## src/rtl/mult_tdm_sched_if.sv

```systemverilog
// Channel-request, multiplier and result bus of the TDM multiplier scheduler.
// The slave modport is the scheduler; the master side owns the sources, the multiplier and the consumers.
interface mult_tdm_sched_if #(
  parameter int WIDTH = 8,
  parameter int N_CH  = 4,
  parameter int CW    = $clog2(N_CH)
);
  logic [N_CH-1:0]            req_valid;
  logic [N_CH-1:0][WIDTH-1:0] req_a;
  logic [N_CH-1:0][WIDTH-1:0] req_b;
  logic [N_CH-1:0]            req_ready;
  logic [WIDTH-1:0]           mult_a;
  logic [WIDTH-1:0]           mult_b;
  logic [2*WIDTH-1:0]         mult_p;
  logic [N_CH-1:0]            res_valid;
  logic [2*WIDTH-1:0]         res_p;
  logic [CW-1:0]              res_ch;
  logic                       busy;

  modport slave (
    input  req_valid, req_a, req_b, mult_p,
    output req_ready, mult_a, mult_b, res_valid, res_p, res_ch, busy
  );

  modport master (
    output req_valid, req_a, req_b, mult_p,
    input  req_ready, mult_a, mult_b, res_valid, res_p, res_ch, busy
  );
endinterface

```

## src/rtl/mult_tdm_sched.sv

```systemverilog
// Round-robin burst scheduler sharing one registered signed multiplier among N_CH channels.
// Issued beats carry a channel tag through a MULT_LAT-deep pipe to re-associate products.
module mult_tdm_sched_lane #(
  parameter int CW  = 2,
  parameter int IDX = 0
) (
  input  logic          in_burst,
  input  logic [CW-1:0] gnt,
  input  logic          fire,
  input  logic [CW-1:0] tag_ch,
  output logic          ready,
  output logic          res_hit
);
  assign ready   = in_burst && (gnt == CW'(IDX));
  assign res_hit = fire && (tag_ch == CW'(IDX));
endmodule

module mult_tdm_sched #(
  parameter int WIDTH     = 8,
  parameter int N_CH      = 4,
  parameter int BURST_LEN = 4,
  parameter int MULT_LAT  = 1,
  parameter int CW        = $clog2(N_CH)
) (
  input  logic           clk,
  input  logic           rst,
  mult_tdm_sched_if.slave bus
);
  localparam int BW = (BURST_LEN > 1) ? $clog2(BURST_LEN) : 1;

  typedef enum logic {IDLE, BURST} state_t;

  state_t                      state_q, state_d;
  logic [CW-1:0]               gnt_q, gnt_d;
  logic [CW-1:0]               rr_ptr_q, rr_ptr_d;
  logic [BW-1:0]               beat_cnt_q, beat_cnt_d;
  logic [MULT_LAT-1:0]         vld_pipe_q, vld_pipe_d;
  logic [MULT_LAT-1:0][CW-1:0] ch_pipe_q, ch_pipe_d;
  logic [N_CH-1:0]             res_valid_q, res_valid_d;
  logic [2*WIDTH-1:0]          res_p_q, res_p_d;
  logic [CW-1:0]               res_ch_q, res_ch_d;

  logic [N_CH-1:0] ready, res_hit;
  logic [CW-1:0]   win, cand;
  logic            in_burst, acc, win_ok, tag_out;
  int              idx;

  assign in_burst = (state_q == BURST);
  assign acc      = in_burst && bus.req_valid[gnt_q];
  assign tag_out  = vld_pipe_q[MULT_LAT-1];

  // First requesting channel at or after rr_ptr, wrapping modulo N_CH.
  always_comb begin
    win_ok = 1'b0;
    win    = '0;
    idx    = 0;
    cand   = '0;
    for (int k = 0; k < N_CH; k++) begin
      idx = int'(rr_ptr_q) + k;
      if (idx >= N_CH) idx = idx - N_CH;
      cand = CW'(idx);
      if (!win_ok && bus.req_valid[cand]) begin
        win_ok = 1'b1;
        win    = cand;
      end
    end
  end

  for (genvar i = 0; i < N_CH; i++) begin : g_lane
    mult_tdm_sched_lane #(.CW(CW), .IDX(i)) u_lane (
      .in_burst (in_burst),
      .gnt      (gnt_q),
      .fire     (tag_out),
      .tag_ch   (ch_pipe_q[MULT_LAT-1]),
      .ready    (ready[i]),
      .res_hit  (res_hit[i])
    );
  end

  always_comb begin
    state_d    = state_q;
    gnt_d      = gnt_q;
    rr_ptr_d   = rr_ptr_q;
    beat_cnt_d = beat_cnt_q;
    case (state_q)
      IDLE: if (win_ok) begin
        state_d    = BURST;
        gnt_d      = win;
        beat_cnt_d = '0;
      end
      BURST: begin
        // A gap (no valid from the owner) closes the burst just like the last beat does.
        if (!acc || beat_cnt_q == BW'(BURST_LEN-1)) begin
          state_d  = IDLE;
          rr_ptr_d = (gnt_q == CW'(N_CH-1)) ? '0 : gnt_q + CW'(1);
        end else begin
          beat_cnt_d = beat_cnt_q + BW'(1);
        end
      end
      default: state_d = IDLE;
    endcase
  end

  always_comb begin
    vld_pipe_d[0] = acc;
    ch_pipe_d[0]  = acc ? gnt_q : '0;
    for (int i = 1; i < MULT_LAT; i++) begin
      vld_pipe_d[i] = vld_pipe_q[i-1];
      ch_pipe_d[i]  = ch_pipe_q[i-1];
    end
    res_valid_d = res_hit;
    res_p_d     = tag_out ? bus.mult_p : res_p_q;
    res_ch_d    = tag_out ? ch_pipe_q[MULT_LAT-1] : res_ch_q;
  end

  // Reset clears the tag pipe so products of pre-reset beats are never reported.
  always_ff @(posedge clk or posedge rst) begin
    if (rst) begin
      state_q     <= IDLE;
      gnt_q       <= '0;
      rr_ptr_q    <= '0;
      beat_cnt_q  <= '0;
      vld_pipe_q  <= '0;
      ch_pipe_q   <= '0;
      res_valid_q <= '0;
      res_p_q     <= '0;
      res_ch_q    <= '0;
    end else begin
      state_q     <= state_d;
      gnt_q       <= gnt_d;
      rr_ptr_q    <= rr_ptr_d;
      beat_cnt_q  <= beat_cnt_d;
      vld_pipe_q  <= vld_pipe_d;
      ch_pipe_q   <= ch_pipe_d;
      res_valid_q <= res_valid_d;
      res_p_q     <= res_p_d;
      res_ch_q    <= res_ch_d;
    end
  end

  assign bus.req_ready = ready;
  assign bus.mult_a    = acc ? bus.req_a[gnt_q] : '0;
  assign bus.mult_b    = acc ? bus.req_b[gnt_q] : '0;
  assign bus.res_valid = res_valid_q;
  assign bus.res_p     = res_p_q;
  assign bus.res_ch    = res_ch_q;
  assign bus.busy      = in_burst || (|vld_pipe_q);
endmodule

```

## src/flat_wrapper.sv

```systemverilog
// flat-port wrapper written by rule: the top's interface ports become plain ports
module mult_tdm_sched_flat 
#(
  parameter int WIDTH     = 8,
  parameter int N_CH      = 4,
  parameter int BURST_LEN = 4,
  parameter int MULT_LAT  = 1,
  parameter int CW        = $clog2(N_CH)
)
  (clk, rst, bus_req_valid, bus_req_a, bus_req_b, bus_mult_p, bus_req_ready, bus_mult_a, bus_mult_b, bus_res_valid, bus_res_p, bus_res_ch, bus_busy);
  mult_tdm_sched_if #(.WIDTH(WIDTH), .N_CH(N_CH), .CW(CW)) bus_i ();
  input  logic clk;
  input  logic rst;
  input wire logic [$bits(bus_i.req_valid)-1:0] bus_req_valid;
  input wire logic [$bits(bus_i.req_a)-1:0] bus_req_a;
  input wire logic [$bits(bus_i.req_b)-1:0] bus_req_b;
  input wire logic [$bits(bus_i.mult_p)-1:0] bus_mult_p;
  output wire logic [$bits(bus_i.req_ready)-1:0] bus_req_ready;
  output wire logic [$bits(bus_i.mult_a)-1:0] bus_mult_a;
  output wire logic [$bits(bus_i.mult_b)-1:0] bus_mult_b;
  output wire logic [$bits(bus_i.res_valid)-1:0] bus_res_valid;
  output wire logic [$bits(bus_i.res_p)-1:0] bus_res_p;
  output wire logic [$bits(bus_i.res_ch)-1:0] bus_res_ch;
  output wire logic [$bits(bus_i.busy)-1:0] bus_busy;
  assign bus_i.req_valid = bus_req_valid;
  assign bus_i.req_a = bus_req_a;
  assign bus_i.req_b = bus_req_b;
  assign bus_i.mult_p = bus_mult_p;
  assign bus_req_ready = bus_i.req_ready;
  assign bus_mult_a = bus_i.mult_a;
  assign bus_mult_b = bus_i.mult_b;
  assign bus_res_valid = bus_i.res_valid;
  assign bus_res_p = bus_i.res_p;
  assign bus_res_ch = bus_i.res_ch;
  assign bus_busy = bus_i.busy;
  mult_tdm_sched #(.WIDTH(WIDTH), .N_CH(N_CH), .BURST_LEN(BURST_LEN), .MULT_LAT(MULT_LAT), .CW(CW)) u_core (.clk(clk), .rst(rst), .bus(bus_i));
endmodule
```

## config.mk

```make
export PLATFORM = ihp-sg13g2
export DESIGN_NAME = mult_tdm_sched_flat
export DESIGN_NICKNAME = d
export VERILOG_FILES = /design/src/rtl/mult_tdm_sched_if.sv /design/src/rtl/mult_tdm_sched.sv /design/src/flat_wrapper.sv
export SDC_FILE = /design/constraint.sdc
export NUM_CORES = 1
export LEC_CHECK = 0
export ABC_AREA = 1
export BUFFER_PORTS_ARGS = -buffer_cell sg13g2_buf_4
export CAP_MARGIN = 20
export CORE_ASPECT_RATIO = 0.9
export CORE_MARGIN = 24
export CORE_UTILIZATION = 49
export DETAILED_ROUTE_END_ITERATION = 10
export PLACE_DENSITY = 0.88
export REMOVE_ABC_BUFFERS = 1
export SYNTH_ARGS = -nofsm -noshare
export SYNTH_HDL_FRONTEND = slang
export SYNTH_SLANG_ARGS = --single-unit
```

## constraint.sdc

```tcl
create_clock -name clk -period 2.25 [get_ports clk]
set_clock_uncertainty 0.15 [all_clocks]
set_input_delay 0.225 -clock clk [delete_from_list [all_inputs] [get_ports clk]]
set_output_delay 0.225 -clock clk [all_outputs]
set_load 0.01 [all_outputs]
```

=== Word-level counts from Yosys, hierarchy flattened ===
Cells that the tools add are included.

* Register bits: 32
* Output and inout port bits: 43

* Order comparisons: 9
* Reductions and logical operators: 23
* Add/sub/neg operators: 9
* Bitwise gates (word level): 1
* Mux-type cells: 36
* Eq/ne operators: 9

{| class="wikitable"
|+ Operators with widths
! kind !! number
|-
| binary-select mux 8 bit (select 2 bit) || 2
|-
| two-way mux 8 bit || 4
|-
| two-way mux 2 bit || 12
|-
| < comparator 2 x 3 -> 1 bit (second input constant) || 5
|-
| logical AND 1 bit || 12
|-
| two-way mux 1 bit || 11
|-
| binary-select mux 1 bit (select 2 bit) || 5
|-
| == test 2 bit (second input constant) || 5
|-
| greater-or-equal comparator 3 bit (second input constant) || 3
|-
| subtractor 2 x 1 -> 2 bit (second input constant) || 4
|-
| adder 2 x 2 -> 3 bit (second input constant) || 2
|-
| AND reduction 2 bit || 3
|-
| adder 2 x 1 -> 2 bit (second input constant) || 2
|-
| == test 2 x 1 -> 1 bit (second input constant) || 2
|-
| zero test 1 bit || 4
|-
| zero test 2 bit || 2
|-
| case mux 2 bit (2 select lines) || 1
|-
| adder 2 x 1 -> 3 bit (second input constant) || 1
|-
| greater-or-equal comparator 2 x 3 -> 1 bit (second input constant) || 1
|-
| logical OR 1 bit || 2
|-
| != test 2 x 1 -> 1 bit (second input constant) || 1
|-
| != test 2 bit (second input constant) || 1
|-
| case mux 1 bit (2 select lines) || 1
|-
| inverter 1 bit || 1
|}

=== Depth between registers and ports, before layout ===
* Word-level depth: 16
* Gate-level depth with buffers: 10
* Gate-level depth less buffers: 10

=== Modules after synthesis ===
Synthesis repeated with hierarchy kept, for this count alone.

* Cell total of the unflattened synthesis: 299
* Area, all modules: 3998.9 um2

{| class="wikitable"
|+ By module, submodules not included
! module !! area an instance (um2) !! instances !! sequential area each (um2) !! cells each
|-
| mult_tdm_sched || 3795.7 || 1 || 1567.6 || 279
|-
| mult_tdm_sched_lane (u_core.g_lane[1].u_lane ...) || 54.4 || 2 || 0.0 || 6
|-
| mult_tdm_sched_lane (u_core.g_lane[0].u_lane ...) || 47.2 || 2 || 0.0 || 4
|}

=== Worst setup path before layout ===
No wires, ideal clock.

* Path type: flip-flop to output port
* Start point: register u_core.gnt_q[0]
* End point: output port bus_mult_a[0]
* Setup slack: 985 ps
* Arrival time: 890 ps
* Cell stages (with the launch flop): 8
* Path through: dfrbpq_1 > inv_4 > nor2_2 > a22oi_1 > nand3_1 > nand2_2 > buf_4 > a21oi_2

* Word-level cells in the longest chain between the ends: 4
* Elaborated cells between the ends (all ways): 6

{| class="wikitable"
|+ RTL lines
! element !! line !! text
|-
| start: declaration || mult_tdm_sched.sv:34 || <nowiki>logic [CW-1:0] gnt_q, gnt_d;</nowiki>
|-
| start signal: assignment || mult_tdm_sched.sv:130 || <nowiki>gnt_q <= gnt_d;</nowiki>
|-
| binary-select mux 1 bit (select 2 bit) || mult_tdm_sched.sv:49 || <nowiki>assign acc = in_burst && bus.req_valid[gnt_q];</nowiki>
|-
| two-way mux 1 bit (implied by the code) || mult_tdm_sched.sv:49 ||
|-
| logical AND 1 bit || mult_tdm_sched.sv:49 ||
|-
| two-way mux 8 bit (*) || mult_tdm_sched.sv:142 || <nowiki>assign bus.mult_a = acc ? bus.req_a[gnt_q] : '0;</nowiki>
|-
| end: declaration || flat_wrapper.sv:19 || <nowiki>output wire logic [$bits(bus_i.mult_a)-1:0] bus_mult_a;</nowiki>
|}

Every way passes the cells marked *; elsewhere a longest branch is shown, timed or not. The select of a mux whose other input is x is not followed.

=== Final worst setup path ===
* Start point: register u_core.gnt_q[1]
* End point: output port bus_mult_b[2]

* Word-level cells in the longest chain between the ends: 4
* Elaborated cells between the ends (all ways): 6

{| class="wikitable"
|+ RTL lines
! element !! line !! text
|-
| binary-select mux 1 bit (select 2 bit) || mult_tdm_sched.sv:49 ||
|-
| two-way mux 1 bit (implied by the code) || mult_tdm_sched.sv:49 ||
|-
| logical AND 1 bit || mult_tdm_sched.sv:49 ||
|-
| two-way mux 8 bit (*) || mult_tdm_sched.sv:143 || <nowiki>assign bus.mult_b = acc ? bus.req_b[gnt_q] : '0;</nowiki>
|-
| end: declaration || flat_wrapper.sv:20 || <nowiki>output wire logic [$bits(bus_i.mult_b)-1:0] bus_mult_b;</nowiki>
|}

Marked as above.

==> out/metrics.yaml <==
dieWidth_um: 136.1
synth_compound_area_frac: 0.1755
drc: 0
synth_xor_area_frac: 0.008478
io_buffers: 128
arrival_ns: 1.37
place.gp.congestion: 0.6251
post_drt_wl_per_cell_um: 30.31
die_height_um: 127.3
grt_pass1_vias: 2118
insertion_delay_ns: 0.22
dieArea_sq_um: 17330
synthCells: 223
wirelength_mm: 11.12
hold_path_class: "input port to register"
start_kind: "register"
synthSimpleGateAreaFrac: 0.2072
root_buffer: "buf_4"
endpoint_kind: "output port"
route.metal3.wl_mm: 4.614
power.density_nw_per_um2: 553.6
min_period_ns: 1.748
clock_sinks: 32
drv_fanout: 0
ir_worst_vdd_mv: 3.983
cts_resized: 0
post_drt_via_cell_ratio: 5.659
synth_seq_area_share: 0.4578
h-tree-depth: 3
hold_slack_ns: 0.04542
first_pass_iters: 4
initial_core_util: 0.5158
crit_fanout: 8
ys_ff_latch: 32
total_power_uw: 3012
fill_cells: 265
finalHoldViolations: 0
numCtsBuffers: 9
clock.fmax_ghz: 0.5722
vias: 2077
synth_comb_area_leader: "simple AND/OR/NAND/NOR gates"
setup_viol: 0
ys_warn_count: 1
clk_pin_slew_worst_paths_ns: 0.04
taps: 0
setup_tns_ns: 0
rsz0062_at_grt: "no"
layout-area-overhead-vs-synth_pct: 58.85
dp_hpwl_mm: 9.666
drv_cap: 0
rows: 20
final_cell_mix: "137 x buf_4, 37 x nand2_1, 33 x a22oi_1, 32 x dfrbpq_1, 21 x nor2_1"
grt_pass1_wl_mm: 16.37
avgSynthCellArea_sq_um: 15.36
antenna_cells: 0
crit_type: "register to output port"
track_usage: 0.08989
ctsLongestPathBuffers: 2
grt_max_degree: 9
synth.distinct_cells: 22
synth.area.mux_share: 0.08478
mostFrequentLayoutCell: "buf_4"
drv_slew: 0
cp_data_required_time_ns: 1.88
grt_overflow: 0
outcome: "finished, final reports clean"
antenna_found_initial: 0
drive_gt1_frac: 0.4469
io_pins: 129
netlist_area_sq_um: 3426
top_layer: "Metal4"
finalNetCount: 455
cts_hold_buffers: 0
relSlewSlack: 0.8706
coreArea_sq_um: 6641
leakage_uw: 0.1310
cts_tree: "built"
drtIter0Drc: 118
worst_pin_slew_ns: 0.3243
wl_metal4_um: 296
antenna_left: 0
post-cts-setup-buffers: 0
metal2Wirelength_mm: 6.210
fin_crit_sh: 0.7768
-- critical path, stage by stage, from the launching register on --
cell	delay (ns)
dfrbpq_1	0.28
nand2_1	0.12
inv_2	0.08
nand2_1	0.07
nand3_1	0.09
nand2_2	0.09
buf_1	0.19
a21oi_1	0.11
buf_4	0.12
-- routing by layer --
| metal | vias to the layer above | global-route usage |
|---|---|---|
| Metal5 | - | 0 |
| Metal1 | 1079 | - |
| Metal4 | 0 | 0 |
| Metal2 | 945 | 0.2386 |
| Metal3 | 53 | 0.1328 |
-- through the flow --
stage,worst slack (ns),instances,util,cell area (sq um)
after floorplan,0.8064,211,-,3315
after global placement,0.7983,358,0.7997,5311
after detailed placement,0.7462,358,0.7997,5311
after CTS,0.4923,367,0.8194,5441
after global routing,0.3332,367,0.8194,5441
final,0.5023,367,0.8194,5441
-- registers in the layout, indices dropped and copies added, names as in the netlist --
signal	cells
u_core.bus.res_p	16
u_core.gnt_q	2
u_core.ch_pipe_q	2
u_core.bus.res_valid	4
u_core.rr_ptr_q	2
u_core.in_burst	1
u_core.bus.res_ch	2
u_core.tag_out	1
u_core.beat_cnt_q	2
-- cell families (layout without fill, tap and decap cells) --
group | Yosys count | after routing
flip-flops | 32 | 32
XOR/XNOR | 2 | 2
buffers and inverters | 31 | 175
multiplexers | 16 | 16
AND/OR/NAND/NOR | 87 | 87
AO/OA/AOI/OAI | 55 | 55
-- layout make-up --
class / instances / area, sq um / area share
Clock buffer: 9 / 130.6 / 0.02401
Inverter: 19 / 116.1 / 0.02134
Multi-Input combinational cell: 160 / 1631 / 0.2998
Sequential cell: 32 / 1568 / 0.2881
Timing Repair Buffer: 147 / 1996 / 0.3668
-- cell usage after synthesis --
cell | instances | area, sq um
a21oi_1 | 11 | 99.79
a21oi_2 | 8 | 116.1
a22oi_1 | 33 | 358.0
buf_1 | 10 | 72.58
buf_4 | 1 | 14.52
buf_8 | 1 | 23.59
dfrbpq_1 | 32 | 1568
inv_1 | 14 | 76.20
inv_2 | 4 | 29.03
inv_4 | 1 | 10.89
mux2_1 | 16 | 290.3
nand2_1 | 37 | 268.5
nand2_2 | 7 | 76.20
nand2b_1 | 1 | 9.072
nand3_1 | 7 | 63.50
nor2_1 | 21 | 152.4
nor2_2 | 7 | 76.20
nor2b_1 | 1 | 9.072
nor3_1 | 6 | 54.43
o21ai_1 | 3 | 27.22
xnor2_1 | 1 | 14.52
xor2_1 | 1 | 14.52
-- path summary, 6_finish.rpt --
| kind | startpoint | endpoint | slack [ns] | cells past startpoint |
|---|---|---|---|---|
| max in group asynchronous | rst | u_core.bus.res_valid[0]$_DFF_PP0_ | 1.33 | 4 |
| min in group asynchronous | rst | u_core.bus.res_p[11]$_DFFE_PP0P_ | 0.13 | 2 |
| max reg2reg | u_core.rr_ptr_q[0]$_DFFE_PP0P_ | u_core.gnt_q[1]$_DFFE_PP0P_ | 0.81 | 10 |
| max | u_core.gnt_q[1]$_DFFE_PP0P_ | bus_mult_b[2] | 0.50 | 8 |
| min | bus_mult_p[11] | u_core.bus.res_p[11]$_DFFE_PP0P_ | 0.05 | 2 |
| min reg2reg | u_core.ch_pipe_q[0]$_DFF_PP0_ | u_core.bus.res_valid[0]$_DFF_PP0_ | 0.13 | 1 |
-- power by group --
| group | switching [uW] | internal, uW |
|---|---|---|
| sequential | 140 | 1130 |
| combinational | 749 | 719 |
| clock | 129 | 146 |
(Power assumes the default switching activity.)
